`config.mk`:
```
export PLATFORM = ihp-sg13g2
export DESIGN_NAME = branch_resolver
export DESIGN_NICKNAME = d
export VERILOG_FILES = /design/src/rtl/br_pkg.sv /design/src/rtl/pred_fifo.sv /design/src/rtl/branch_resolver.sv
export SDC_FILE = /design/constraint.sdc
export NUM_CORES = 1
export LEC_CHECK = 0
export ABC_AREA = 1
export BUFFER_PORTS_ARGS = -buffer_cell sg13g2_buf_1
export CORE_UTILIZATION = 55
export DETAILED_ROUTE_END_ITERATION = 10
export PLACE_DENSITY = 0.79
export SYNTH_ARGS = -nofsm -noshare
export SYNTH_HDL_FRONTEND = slang
export SYNTH_SLANG_ARGS = --single-unit
```
`constraint.sdc`:
```
create_clock -name clk -period 3.79 [get_ports clk]
set_input_delay 0.758 -clock clk [delete_from_list [all_inputs] [get_ports clk]]
set_output_delay 0.758 -clock clk [all_outputs]
set_load 0.05 [all_outputs]
```
`src/rtl/br_pkg.sv`:
```
// br_pkg: shared types and constants for the branch resolver and its prediction queue
//   br_state_e - resolver FSM states (RUN, FLUSH)
//   br_entry_t - one in-flight prediction {pc, pred_taken, pred_pc}
//   ENTRY_W    - packed width of br_entry_t
//   PC_STEP    - sequential instruction size in bytes
package br_pkg;
    typedef enum logic {RUN, FLUSH} br_state_e;
    typedef struct packed {
        logic [31:0] pc;
        logic        pred_taken;
        logic [31:0] pred_pc;
    } br_entry_t;
    localparam int ENTRY_W = $bits(br_entry_t);
    localparam logic [31:0] PC_STEP = 32'd4;
endpackage

```
`src/rtl/pred_fifo.sv`:
```
// pred_fifo: in-flight prediction queue, DEPTH entries (power of two, 2..16)
//   clk, reset   - clock, synchronous active-high reset
//   flush        - synchronous empty; wins over a same-cycle push or pop
//   push, din    - write an entry (ignored when full)
//   pop          - drop the head entry (ignored when empty)
//   dout         - current head entry
//   full, empty  - occupancy flags
module pred_fifo
    import br_pkg::*;
#(
    parameter int DEPTH = 4
) (
    input  logic               clk,
    input  logic               reset,
    input  logic               flush,
    input  logic               push,
    input  logic [ENTRY_W-1:0] din,
    input  logic               pop,
    output logic [ENTRY_W-1:0] dout,
    output logic               full,
    output logic               empty
);
    localparam int AW = $clog2(DEPTH);
    logic [ENTRY_W-1:0] mem_q [DEPTH];
    logic [AW-1:0]      rd_q, wr_q;
    logic [AW:0]        cnt_q;
    logic               do_push, do_pop;
    assign full    = cnt_q == (AW+1)'(DEPTH);
    assign empty   = cnt_q == '0;
    assign dout    = mem_q[rd_q];
    assign do_push = push && !full;
    assign do_pop  = pop && !empty;
    always_ff @(posedge clk) begin
        if (do_push && !reset && !flush) mem_q[wr_q] <= din;
    end
    always_ff @(posedge clk) begin
        if (reset || flush) begin
            rd_q  <= '0;
            wr_q  <= '0;
            cnt_q <= '0;
        end else begin
            if (do_push) wr_q <= wr_q + 1'b1;
            if (do_pop) rd_q <= rd_q + 1'b1;
            cnt_q <= cnt_q + (AW+1)'(do_push) - (AW+1)'(do_pop);
        end
    end
endmodule

```
`src/rtl/branch_resolver.sv`:
```
// branch_resolver: matches EX-stage branch resolutions against fetch-time predictions,
// drives the predictor update bus and raises a one-cycle mispredict/redirect.
//   fetch side : f_valid, f_pc, f_pred_taken, f_pred_pc -> f_ready
//   resolve    : r_valid, r_pc, r_is_cond, r_is_jump, r_taken, r_target
//   update bus : update_B_history, update_B_target (pulses), ID_EX_PC, actual_pc, actual_taken
//   redirect   : mispredict (pulse), redirect_pc; q_err is a sticky ordering error
//   optional   : BR_RESOLVER_STATS_EN adds stat_branches, stat_mispred counters
module branch_resolver
    import br_pkg::*;
#(
    parameter int DEPTH = 4
) (
    input  logic        clk,
    input  logic        reset,
    input  logic        f_valid,
    input  logic [31:0] f_pc,
    input  logic        f_pred_taken,
    input  logic [31:0] f_pred_pc,
    output logic        f_ready,
    input  logic        r_valid,
    input  logic [31:0] r_pc,
    input  logic        r_is_cond,
    input  logic        r_is_jump,
    input  logic        r_taken,
    input  logic [31:0] r_target,
    output logic        update_B_history,
    output logic        update_B_target,
    output logic [31:0] ID_EX_PC,
    output logic [31:0] actual_pc,
    output logic        actual_taken,
    output logic        mispredict,
    output logic [31:0] redirect_pc,
    output logic        q_err
`ifdef BR_RESOLVER_STATS_EN
    ,
    output logic [31:0] stat_branches,
    output logic [31:0] stat_mispred
`endif
);
    br_state_e          state_q, state_d;
    br_entry_t          head, entry_in;
    logic [ENTRY_W-1:0] head_raw;
    logic               full, empty, res, bad, mis, unused;
    logic [31:0]        actual_next;
    logic               hist_q, btgt_q, atk_q, mis_q, err_q;
    logic [31:0]        idex_q, apc_q, redir_q;

    assign entry_in    = '{pc: f_pc, pred_taken: f_pred_taken, pred_pc: f_pred_pc};
    assign head        = head_raw;
    assign unused      = head.pred_taken;
    assign f_ready     = !full && state_q == RUN;
    assign res         = r_valid && state_q == RUN;
    // an out-of-order resolve never consumes the head, so the queue stays intact for debug
    assign bad         = empty || head.pc != r_pc;
    assign actual_next = r_taken ? r_target : r_pc + PC_STEP;
    assign mis         = res && !bad && head.pred_pc != actual_next;
    assign state_d     = state_q == FLUSH ? RUN : (mis ? FLUSH : RUN);

    // flush beats push, so a fetch issued alongside the mispredicting resolve is dropped
    pred_fifo #(.DEPTH(DEPTH)) u_fifo (
        .clk  (clk),
        .reset(reset),
        .flush(mis),
        .push (f_valid && f_ready),
        .din  (entry_in),
        .pop  (res && !bad),
        .dout (head_raw),
        .full (full),
        .empty(empty)
    );

    always_ff @(posedge clk) begin
        if (reset) begin
            state_q <= RUN;
            hist_q  <= 1'b0;
            btgt_q  <= 1'b0;
            mis_q   <= 1'b0;
            err_q   <= 1'b0;
            atk_q   <= 1'b0;
            idex_q  <= '0;
            apc_q   <= '0;
            redir_q <= '0;
        end else begin
            state_q <= state_d;
            hist_q  <= res && r_is_cond;
            btgt_q  <= res && (r_is_cond || r_is_jump) && r_taken;
            mis_q   <= mis;
            if (res && bad) err_q <= 1'b1;
            if (mis) redir_q <= actual_next;
            if (res) begin
                idex_q <= r_pc;
                apc_q  <= r_target;
                atk_q  <= r_taken;
            end
        end
    end

    assign update_B_history = hist_q;
    assign update_B_target  = btgt_q;
    assign ID_EX_PC         = idex_q;
    assign actual_pc        = apc_q;
    assign actual_taken     = atk_q;
    assign mispredict       = mis_q;
    assign redirect_pc      = redir_q;
    assign q_err            = err_q;

`ifdef BR_RESOLVER_STATS_EN
    logic [31:0] nbr_q, nmis_q;
    always_ff @(posedge clk) begin
        if (reset) begin
            nbr_q  <= '0;
            nmis_q <= '0;
        end else begin
            if (res && (r_is_cond || r_is_jump)) nbr_q <= nbr_q + 32'd1;
            if (mis) nmis_q <= nmis_q + 32'd1;
        end
    end
    assign stat_branches = nbr_q;
    assign stat_mispred  = nmis_q;
`endif
endmodule

```
# ---- Word level (Yosys, flattened, before mapping)
# Memories as Yosys holds them, arrays and structs flattened. A register that Yosys moved wholly into a read port is not among the register bits.
# Cells that the tools add are included.
dict set report totals {
  ff_bits 109
  mem_bits_rw 260
  input_bits 136
  out_inout_bits 102
  memories 1
}
# memory depth width read_ports rd_clocked_by_memory_dff wr line_no
set memory_table {}
lappend memory_table {u_fifo.mem_q 4 65 1 1 1 pred_fifo.sv:24} ;# logic [ENTRY_W-1:0] mem_q [DEPTH];
dict set report op_classes {
  add_sub_neg 5
  n_eq_ne 3
  mux 6
  bitwise_logic 1
  n_reduce_logical 23
}
# op count
set op_table {}
lappend op_table {{!= test 32 bit} 2}
lappend op_table {{adder 32 x 3 -> 32 bit, second input constant} 1}
lappend op_table {{2-to-1 mux 32 bit} 1}
lappend op_table {{logical AND 1 bit} 13}
lappend op_table {{zero test 1 bit} 5}
lappend op_table {{adder 2 x 1 -> 2 bit, second input constant} 2}
lappend op_table {{2-to-1 mux 2 bit} 2}
lappend op_table {{adder 3 x 1 -> 3 bit} 1}
lappend op_table {{== test 3 bit, second input constant} 1}
lappend op_table {{zero test 3 bit} 1}
lappend op_table {{logical OR 1 bit} 3}
lappend op_table {{2-to-1 mux 1 bit} 3}
lappend op_table {{subtractor 3 x 1 -> 3 bit} 1}
lappend op_table {{OR reduction 2 bit} 1}
lappend op_table {{inverter 1 bit} 1}

# ---- Longest topological paths before layout
# Gate-level depths: netlist of run 1.
dict set report logic_depth {
  depth_word 9
  mapped_depth 32
  mapped_depth_nobuf 27
}

# ---- Hierarchy
# A second synthesis of run 1 with hierarchy kept.
dict set report unflattened {
  cells_unflattened 2146
  hier_area_um2 33827.0
}
# mod n_inst cells_each area_per_inst_um2
set modules_own_cells {}
lappend modules_own_cells {pred_fifo 1 1340 22583.2}
lappend modules_own_cells {branch_resolver 1 806 11243.8}

# ---- Least setup slack after synthesis of run 1
# Ideal clock, no wire load.
dict set report synth_path {
  path_type {input -> register}
  from {in r_pc[2]}
  to {mem u_fifo.mem_q[1][10] (netlist name)}
  setup_time_ns 0.126
  t_arrival_ns 2.949
  slack_ns 0.715
  cell_stages 26
  n_path_buf 5
  cell_sequence {buf_8 -> nand2_2 -> nor3_2 -> nand4_1 -> buf_2 -> nor3_2 -> nand4_1 -> buf_4 -> nor3_2 -> nand4_1 -> nor3_2 -> nand3_1 -> nand2_2 -> nand2_1 -> nand2_2 -> nand3_1 -> nand2_2 -> nor2b_2 -> nand2_2 -> nand2_2 -> nand2_2 -> nor2_2 -> buf_16 -> buf_16 -> nand2_2 -> o21ai_1}
}
dict set report synth_between {
  elab_chain_len 9
  word_cells_on_any_way 12
  cone_classes {add/sub: 1; eq/ne: 2; mux: 3; reduce/logical: 6}
}
# item line_no
set synth_lines {}
lappend synth_lines {{start, declared} branch_resolver.sv:21} ;# input logic [31:0] r_pc,
lappend synth_lines {{parallel branches: the longest is 4 deep, another holds adder 32 x 3 -> 32 bit} n/a}
lappend synth_lines {{logical AND 1 bit *} branch_resolver.sv:56} ;# assign mis = res && !bad && head.pred_pc != actual_next;
lappend synth_lines {{zero test 1 bit *} pred_fifo.sv:34} ;# if (do_push && !reset && !flush) mem_q[wr_q] <= din;
lappend synth_lines {{logical AND 1 bit *} pred_fifo.sv:34}
lappend synth_lines {{2-to-1 mux 1 bit *} pred_fifo.sv:34}
lappend synth_lines {{2-to-1 mux 1 bit (implied by the code) *} pred_fifo.sv:34}
lappend synth_lines {{end, declared} pred_fifo.sv:24}
# Mark *: on every way between the ends.

# ---- Worst setup path after layout of run 1
dict set report layout_path {
  from {in r_pc[4]}
  to {mem u_fifo.mem_q[3][4] (netlist name)}
}
# The elaborated chain is that of the path after synthesis.

==> results of run 1 <==
flip-flops by register name, indices dropped and copies added, names as in the netlist, named ones only:
name              flops
actual_taken          1
state_q               1
u_fifo.cnt_q          3
q_err                 1
u_fifo.mem_q        256
u_fifo.wr_q           2
update_B_history      1
u_fifo.rd_q           2
ID_EX_PC             32
redirect_pc          32
update_B_target       1
actual_pc            32
mispredict            1
kinds of logic (layout without fill, tap and decap cells):
logic type	Yosys count	in the layout	share of synthesized area [%]
AO/OA/AOI/OAI	548	548	14.3
XOR/XNOR	39	39	1.60
buffers and inverters	424	798	10.6
flip-flops	367	367	50.7
other	1	367	0.0205
AND/OR/NAND/NOR	979	979	22.7
layout by cell type (no fill, tap or decap), types with 35 or more instances in the layout:
cell      netlist  final
nor2_1         56     56
nand2_1       556    556
buf_1          68    431
a21oi_1       172    172
o21ai_1       338    338
inv_1         256    257
dfrbpq_1      367    367
nand3_1       192    192
buf_8          38     35
tiehi           1    367
buf_16          8     48
nand2_2        87     87
per-stage QoR:
step / hold slack, ns / util [%] / cell area (um2)
global placement: 0.273 / 62.9 / 39800
CTS: 0.287 / 66.7 / 42200
global route: 0.303 / 66.7 / 42200
floorplan: 0.269 / - / 38100
finish: 0.286 / 66.7 / 42200
detailed placement: 0.278 / 62.9 / 39800
worst reg2reg max path, stage delays in order, from the launching register on:
cell and delay [ns]:
dfrbpq_1 0.24, buf_1 0.25, buf_1 0.18, buf_1 0.18, o21ai_1 0.11, a21oi_1 0.11
a21oi_1 0.10, xnor2_1 0.12, nor4_1 0.19, nand3_1 0.14, nor4_1 0.16, nand4_1 0.34
nor2_1 0.38, nand2_2 0.18, nand2_2 0.08, buf_1 0.22, buf_1 0.23, o21ai_1 0.09
layer usage:
layer   share of wire (%)  track usage (%)  wire length, um
Metal5               0.17                0              137
Metal2                 48             30.5            39400
Metal4                6.7            0.675             5570
Metal3                 46             20.6            37800
final timing paths:
check / slack (ns) / depth (start not counted) / end / startpoint
worst min register to register: 0.29 / 2 / actual_pc[9]$_SDFFE_PP0P_ / actual_pc[9]$_SDFFE_PP0P_
worst min-delay path: 0.29 / 2 / actual_pc[9]$_SDFFE_PP0P_ / actual_pc[9]$_SDFFE_PP0P_
worst max register to register: 0.36 / 17 / redirect_pc[11]$_SDFFE_PP0P_ / flop
worst max-delay path: 0.30 / 25 / u_fifo.mem_q[3][4]$_DFFE_PP_ / r_pc[4]
layout make-up:
type | instances | area [um2]
clock buffers | 57 | 2390
clock inverters | 1 | 5.44
fillers | 3121 | 21000
inverters | 256 | 1390
multi-input cells | 1566 | 13700
flip-flops and latches | 367 | 18000
tie cells | 367 | 2660
repair buffers | 484 | 4050
report_power, final:
| part | internal (W) | total, W | switching [W] |
|---|---|---|---|
| sequential | 0.00662 | 0.00690 | 0.000282 |
| combinational | 0.000666 | 0.00180 | 0.00113 |
| clock | 0.00201 | 0.00314 | 0.00113 |
| total | 0.00929 | 0.0118 | 0.00254 |
==> out/metrics.cfg, run 1 <==
[run_status]
result_of_the_run = finished, final reports clean

[timing]
hold_violations = 0
post-route-min-period_ns = 3.49
worst_slew_pin_slew_ns = 0.391
final.setup.tns_ns = 0
fin_ws_ns = 0.297
slew-limit-headroom_pct = 84.4
fanout_violations = 0
slew_violations = 0
layout_worst_path_cycle_share_pct = 92.2
achievable-frequency_ghz = 0.286
grt_setup_unrepaired = false
setup-violations-final = 0
finClkSkew_ns = 0.0168

[synth]
yosys.area.top_type = dfrbpq_1
synth.lib_cells_used.distinct = 30
synthesis.area_um2 = 35500
seq_total_area_yosys_pct = 50.7
ys_warn_count = 1
synthesis.area_per_instance_um2 = 15.0
synth_commonest_cells = 556 x nand2_1, 367 x dfrbpq_1, 338 x o21ai_1, 256 x inv_1, 192 x nand3_1
post_synth_main_area_contributors = dfrbpq_1 51%, nand2_1 11%, o21ai_1 8.6%
post-synth-top-area-fraction_pct = 50.7
count_leader_synth = nand2_1
synthFlopType = dfrbpq_1
synthCells = 2358
synth.ff_latch_count = 367

[critical_path]
critical_path_peak_fanout = 8
startpoint_type = input pin
critical_path.endpoint_type = flop
cp_max_stage_delay_ns = 0.23
critical-path-top-cell-by-count = nor3_2
timing.critical_path.arrival_ns = 3.68
cp_top_family = simple AND/OR/NAND/NOR gates
timing.critical_path.buf_inv = 7
critPathRequiredTime_ns = 3.98
timing.setup.critical_path_class = input pin to flop
cell_at_the_slowest_stage_of_the_critical_path = nand4_1

[place]
pre_cts_slack_ns = 0.0270
finalWeightedCongestion = 0.595
post-dp-hpwl_mm = 67.0
dpl.cell_count = 3040
buffer_ports.inserted = 236

[clocking]
number_of_buffers_created_by_cts = 55
clkLatencyLatePin_ns = 0.33
clock-root-buffer = buf_8
clk_transition_reported_paths_ns = 0.03
cts_max_path_buffers = 3
post-cts-setup-buffer-count = 0
deepest_level_of_the_cts_h_tree = 3
cts_hold_buffers = 0
tritoncts_clock_tree = done
post_cts_resized = 0
tritoncts_num_sinks = 367

[floorplan]
die_h_um = 289
site_rows = 66
floorplan.initialDensity_pct = 56.1
io-pin-count = 238
core_region_area_um2 = 63200
floorplan.tapcells = 0
die_x_um = 289
fp.dieArea_um2 = 83500

[route]
detail_route.drc_violations = 0
via_count_of_the_routed_design = 17900
firstDrtPassIters = 5
drtIter0Drc = 1234
post_drt_wl_per_cell_um = 26.8
post_drt_via_cell_ratio = 5.77
routed_wl_mm = 83.0
drt.antenna.violating_nets = 0

[power_and_ir_drop]
power.ir.vdd_worst_mv = 9.11
power.density_nw_per_um2 = 281
power.leakage_nw = 1550
p_total_w = 0.0118

[grt]
grt_antenna_before_repair = 0
gr-total-overflow = 0
grt_max_degree = 9
first_pass_grt_wire_length_mm = 124
grt_pass1_vias = 17300
groute.usage.overall_pct = 12.7

[cells_and_area]
post_layout_instance_count_excluding_filler_cells = 3098
diodes = 0
growth_of_design_area_from_synthesis_to_finish_pct = 19.0
fin_nets = 3233
post_route_cells_drive_above_1_share_pct = 6.81

[run]
number_of_max_cap_violations = 0

[min_path]
hold_path.class = flop to flop

(Power assumes the default switching activity.)
==> run 2: changes to the inputs <==
--- a/config.mk
+++ b/config.mk
@@ -7,9 +7,11 @@
 export LEC_CHECK = 0
 export ABC_AREA = 1
 export BUFFER_PORTS_ARGS = -buffer_cell sg13g2_buf_1
-export CORE_UTILIZATION = 55
+export CELL_PAD_IN_SITES_DETAIL_PLACEMENT = 1
+export CELL_PAD_IN_SITES_GLOBAL_PLACEMENT = 1
+export CORE_UTILIZATION = 47
 export DETAILED_ROUTE_END_ITERATION = 10
-export PLACE_DENSITY = 0.79
+export PLACE_DENSITY = 0.84
 export SYNTH_ARGS = -nofsm -noshare
 export SYNTH_HDL_FRONTEND = slang
 export SYNTH_SLANG_ARGS = --single-unit
==> out/metrics.cfg, run 2 (synthesized netlist as in run 1, its figures left out) <==
[timing]
layout_worst_path_cycle_share_pct = 95.1
hold_slack_ns = 0.285
finClkSkew_ns = 0.00899
setup-violations-final = 0
slew_violations = 0
grt_setup_unrepaired = false
fin_ws_ns = 0.187
hold_violations = 0
slew-limit-headroom_pct = 77.0
fanout_violations = 0
post-route-min-period_ns = 3.60
achievable-frequency_ghz = 0.278
worst_slew_pin_slew_ns = 0.578

[route]
firstDrtPassIters = 5
drt.antenna.violating_nets = 0
drtIter0Drc = 1048
post_drt_via_cell_ratio = 5.71
routed_wl_mm = 92.0
post_drt_wl_per_cell_um = 29.5
via_count_of_the_routed_design = 17800
detail_route.drc_violations = 0

[power_and_ir_drop]
net-switching-power_w = 0.00260
p_int_w = 0.00929
power.ir.vdd_worst_mv = 5.84
power.leakage_nw = 1900
sequentialPowerShare_pct = 58.1
sw_frac_of_total_pct = 21.9
power.density_nw_per_um2 = 282
p_total_w = 0.0119
comb_power_share_pct = 15.4
power_frac_clock_pct = 26.5

[cells_and_area]
regMostFlops = u_fifo.mem_q
finalCoreUtilization_pct = 56.6
max_ffs_per_register = 256
growth_of_design_area_from_synthesis_to_finish_pct = 19.1
post_layout_instance_count_excluding_filler_cells = 3112
diodes = 0
most-common-layout-cells = 555 x nand2_1, 433 x buf_1, 367 x dfrbpq_1, 367 x tiehi, 338 x o21ai_1
mostFrequentLayoutCell = nand2_1
post_route_cells_drive_above_1_share_pct = 7.23
fin_nets = 3247

[place]
buffer_ports.inserted = 236
dpl.cell_count = 3053
post-dp-hpwl_mm = 74.0
finalWeightedCongestion = 0.542
pre_cts_slack_ns = -0.253

[grt]
first_pass_grt_wire_length_mm = 138
grt_pass1_vias = 18500
grt_max_degree = 9
gr-total-overflow = 0
groute.usage.overall_pct = 12.3
grt_antenna_before_repair = 0

[floorplan]
core_region_area_um2 = 74600
die_x_um = 310
site_rows = 72
floorplan.initialDensity_pct = 47.5
io-pin-count = 238
floorplan.tapcells = 0
die_h_um = 310
fp.dieArea_um2 = 95900

[clocking]
tritoncts_clock_tree = done
clk_transition_reported_paths_ns = 0.03
cts_max_path_buffers = 3
tritoncts_num_sinks = 367
cts_hold_buffers = 0
clock-root-buffer = buf_8
number_of_buffers_created_by_cts = 55
clkLatencyLatePin_ns = 0.34
deepest_level_of_the_cts_h_tree = 3

[critical_path]
timing.critical_path.arrival_ns = 3.82
critical_path_peak_fanout = 8
critical_path.endpoint_type = flop
startpoint_type = input pin
critical_path.reg2reg.endpoint = u_fifo.mem_q[1][40]$_DFFE_PP_
timing.setup.critical_path_class = input pin to flop
timing.reg2reg.worst_path_depth = 21
source_of_the_critical_timing_path = r_pc[5]
setup.reg_to_reg.worst_slack_ns = 0.33
critPathRequiredTime_ns = 4.00

[run]
number_of_max_cap_violations = 0

[min_path]
whs_path_depth = 2
hold_path.class = flop to flop
hold_crit_endpoint = actual_pc[26]$_SDFFE_PP0P_
hold_path.startpoint = actual_pc[26]$_SDFFE_PP0P_

[run_status]
result_of_the_run = finished, final reports clean

==> run 2: power groups by stage <==
| stage | combinational (W) | clock (W) | sequential [W] |
|---|---|---|---|
| 2_1_floorplan | 0.00119 | 0 | 0.00692 |
| 3_3_place_gp | 0.00169 | 0 | 0.00691 |
| 3_5_place_dp | 0.00179 | 0 | 0.00695 |
| 4_1_cts | 0.00182 | 0.00317 | 0.00691 |
| 5_1_grt | 0.00205 | 0.00330 | 0.00697 |
| 6_report | 0.00183 | 0.00315 | 0.00691 |
==> run 2: worst max-delay path by stage <==
stage | to | slack, ns | cells past startpoint
2_1_floorplan | u_fifo.mem_q[1][10]$_DFFE_PP_ | 0.71 | 26
3_3_place_gp | u_fifo.mem_q[0][11]$_DFFE_PP_ | 0.05 | 24
3_5_place_dp | u_fifo.mem_q[1][40]$_DFFE_PP_ | -0.25 | 27
4_1_cts | u_fifo.mem_q[1][40]$_DFFE_PP_ | 0.12 | 27
5_1_grt | u_fifo.mem_q[1][40]$_DFFE_PP_ | 0.002 | 27
6_report | u_fifo.mem_q[1][40]$_DFFE_PP_ | 0.19 | 28
==> run 2: critical path, cell delays in order <==
cell and delay, ns:
buf_1 0.05, inv_1 0.14, buf_1 0.14, nor3_1 0.16, nand4_1 0.17, nor3_2 0.11
nand4_1 0.25, nor3_2 0.21, nand4_1 0.20, nand3_1 0.10, nand2_1 0.08, nand2_1 0.07
nand2_1 0.08, nor2b_1 0.08, nand2_1 0.06, nor2_1 0.09, nand2_1 0.09, nor2b_2 0.06
nand2_2 0.05, nand2_2 0.07, nand2_2 0.10, nor2_2 0.11, buf_8 0.11, buf_8 0.09
buf_8 0.07, buf_2 0.15, buf_1 0.10, o21ai_1 0.06
==> run 2: what timing repair did <==
item / CTS / global route
gates resized for setup: 0 / 5
endpoints found under the hold margin: 0 / 0
setup buffers: 0 / 2
setup endpoints to repair: 0 / 12
==> run 2: final cells by class <==
type	instances	area, um2
inverter	256	1400
multi-input combinational	1566	13700
fill	5269	32400
clock buffer	57	2390
tie	367	2660
timing repair buffer	498	4090
clock inverter	1	5.44
sequential	367	18000
==> run 2: through the flow <==
stage / area (um2) / TNS (ns)
after detailed placement: 39800 / -2.37
after global placement: 39800 / 0
after floorplan: 38100 / 0
after global routing: 42200 / 0
after CTS: 42200 / 0
final: 42200 / 0
==> run 2: routing by layer <==
layer	up-vias	global-route usage, %	wire length, um
Metal5	-	0	0
Metal4	0	0.458	4100
Metal2	8253	31.9	49400
Metal3	473	18.4	38400
Metal1	9059	-	-
==> run 3: changes to the inputs <==
--- a/config.mk
+++ b/config.mk
@@ -9,6 +9,7 @@
 export BUFFER_PORTS_ARGS = -buffer_cell sg13g2_buf_1
 export CELL_PAD_IN_SITES_DETAIL_PLACEMENT = 1
 export CELL_PAD_IN_SITES_GLOBAL_PLACEMENT = 1
+export CORE_ASPECT_RATIO = 1.1
 export CORE_UTILIZATION = 47
 export DETAILED_ROUTE_END_ITERATION = 10
 export PLACE_DENSITY = 0.84
==> out/metrics.cfg, run 3 (synthesized netlist as in run 1, its figures left out) <==
[floorplan]
floorplan.initialDensity_pct = 47.8
die_h_um = 323
fp.dieArea_um2 = 95900
core_region_area_um2 = 74200
floorplan.tapcells = 0
die_x_um = 297
io-pin-count = 238
site_rows = 75

[place]
pre_cts_slack_ns = -0.272
finalWeightedCongestion = 0.538
post-dp-hpwl_mm = 74.4
buffer_ports.inserted = 236

[cells_and_area]
mostFrequentLayoutCell = nand2_1
growth_of_design_area_from_synthesis_to_finish_pct = 20.2
most-common-layout-cells = 552 x nand2_1, 439 x buf_1, 367 x dfrbpq_1, 367 x tiehi, 338 x o21ai_1
regMostFlops = u_fifo.mem_q
post_route_cells_drive_above_1_share_pct = 7.50
fin_nets = 3256
diodes = 0
max_ffs_per_register = 256

[run]
number_of_max_cap_violations = 0

[timing]
worst_slew_pin_slew_ns = 0.355
final.setup.tns_ns = 0
layout_worst_path_cycle_share_pct = 98.0
finClkSkew_ns = 0.00760
slew-limit-headroom_pct = 85.8
fin_ws_ns = 0.0749
fanout_violations = 0
slew_violations = 0
hold_violations = 0
setup-violations-final = 0
achievable-frequency_ghz = 0.269
post-route-min-period_ns = 3.72
hold_slack_ns = 0.282

[grt]
groute.usage.overall_pct = 12.6
gr-total-overflow = 0
grt_pass1_vias = 18500
grt_max_degree = 9
first_pass_grt_wire_length_mm = 139
grt_antenna_before_repair = 0

[route]
detail_route.drc_violations = 0
post_drt_wl_per_cell_um = 30.0
firstDrtPassIters = 5
post_drt_via_cell_ratio = 5.78
drt.antenna.violating_nets = 0
routed_wl_mm = 93.5
metal3_wirelength_mm = 40.3
via_count_of_the_routed_design = 18000
top_layer_used = Metal5
total_routed_wire_length_on_the_metal2_layer_mm = 49.1
drtIter0Drc = 1169
metal4_wirelength_mm = 4.05

[critical_path]
critical_path.endpoint_type = flop
timing.reg2reg.worst_path_depth = 19
timing.setup.critical_path_class = input pin to flop
cp_max_stage_delay_ns = 0.21
critPathRequiredTime_ns = 3.91
critical_path_peak_fanout = 8
cell_at_the_slowest_stage_of_the_critical_path = nand4_1
startpoint_type = input pin
timing.critical_path.arrival_ns = 3.84

[power_and_ir_drop]
power.density_nw_per_um2 = 285
power_frac_clock_pct = 27.7
power.leakage_nw = 1850
comb_power_share_pct = 15.3
sequentialPowerShare_pct = 57.0
power.ir.vdd_worst_mv = 6.25
sw_frac_of_total_pct = 21.8
p_int_w = 0.00949
net-switching-power_w = 0.00264

[clocking]
clk_transition_reported_paths_ns = 0.02
number_of_buffers_created_by_cts = 55
tritoncts_clock_tree = done
clock-root-buffer = buf_16
tritoncts_num_sinks = 367
cts_max_path_buffers = 3
clkLatencyLatePin_ns = 0.28
deepest_level_of_the_cts_h_tree = 3

[min_path]
whs_path_depth = 2
hold_path.class = flop to flop

[run_status]
result_of_the_run = finished, final reports clean

==> run 3: cell types whose count changed in the layout (fill, tap and decap cells not counted), sizes merged <==
cell,before,now
buf,555,564
==> run 3: repair_timing <==
action | 4_1_cts | 5_1_grt
hold buffers | 0 | 0
setup endpoints to repair | 0 | 267
setup buffers | 0 | 13
gates resized for setup | 0 | 19
==> run 3: power by group through the flow <==
stage | registers, W | clock network, W | logic (W)
after CTS | 0.00692 | 0.00337 | 0.00183
after global placement | 0.00691 | 0 | 0.00170
after detailed placement | 0.00695 | 0 | 0.00180
final | 0.00692 | 0.00336 | 0.00185
after floorplan | 0.00692 | 0 | 0.00119
after global routing | 0.00698 | 0.00351 | 0.00207
==> run 3: per-layer routing <==
metal	up-vias	track usage, %
Metal5	-	0
Metal4	6	0.568
Metal3	479	19.1
Metal2	8463	32.1
Metal1	9085	-
==> run 3: path summary, 6_finish.rpt <==
path                                   start                            to  slack [ns]
setup / recovery                     r_pc[2]  u_fifo.mem_q[1][1]$_DFFE_PP_        0.07
hold / removal    actual_pc[25]$_SDFFE_PP0P_    actual_pc[25]$_SDFFE_PP0P_        0.28
setup reg to reg                        flop   redirect_pc[9]$_SDFFE_PP0P_        0.41
hold reg to reg   actual_pc[25]$_SDFFE_PP0P_    actual_pc[25]$_SDFFE_PP0P_        0.28
==> run 3: final cells by class <==
| cell class | instances | area [um2] |
|---|---|---|
| timing repair buffer | 507 | 4270 |
| sequential | 367 | 18000 |
| clock inverter | 1 | 5.44 |
| clock buffer | 57 | 2590 |
| multi-input combinational | 1566 | 13700 |
| fill | 5236 | 31500 |
| inverter | 256 | 1400 |
| tie | 367 | 2660 |
==> run 3: worst max-delay path, delay by kind of cell <==
kind            cells  cell delay (ns)
buf+inv             7             0.79
simple gates       21             2.19
compound gates      1             0.08
==> run 3: per-stage QoR <==
step | cells | area [um2] | util [%] | total power [W]
finish | 3121 | 42600 | 57.5 | 0.0121
floorplan | 2724 | 38100 | - | 0.00812
CTS | 3108 | 42500 | 57.3 | 0.0121
detailed placement | 3050 | 39900 | 53.8 | 0.00875
global placement | 3050 | 39900 | 53.8 | 0.00861
global route | 3121 | 42600 | 57.5 | 0.0126
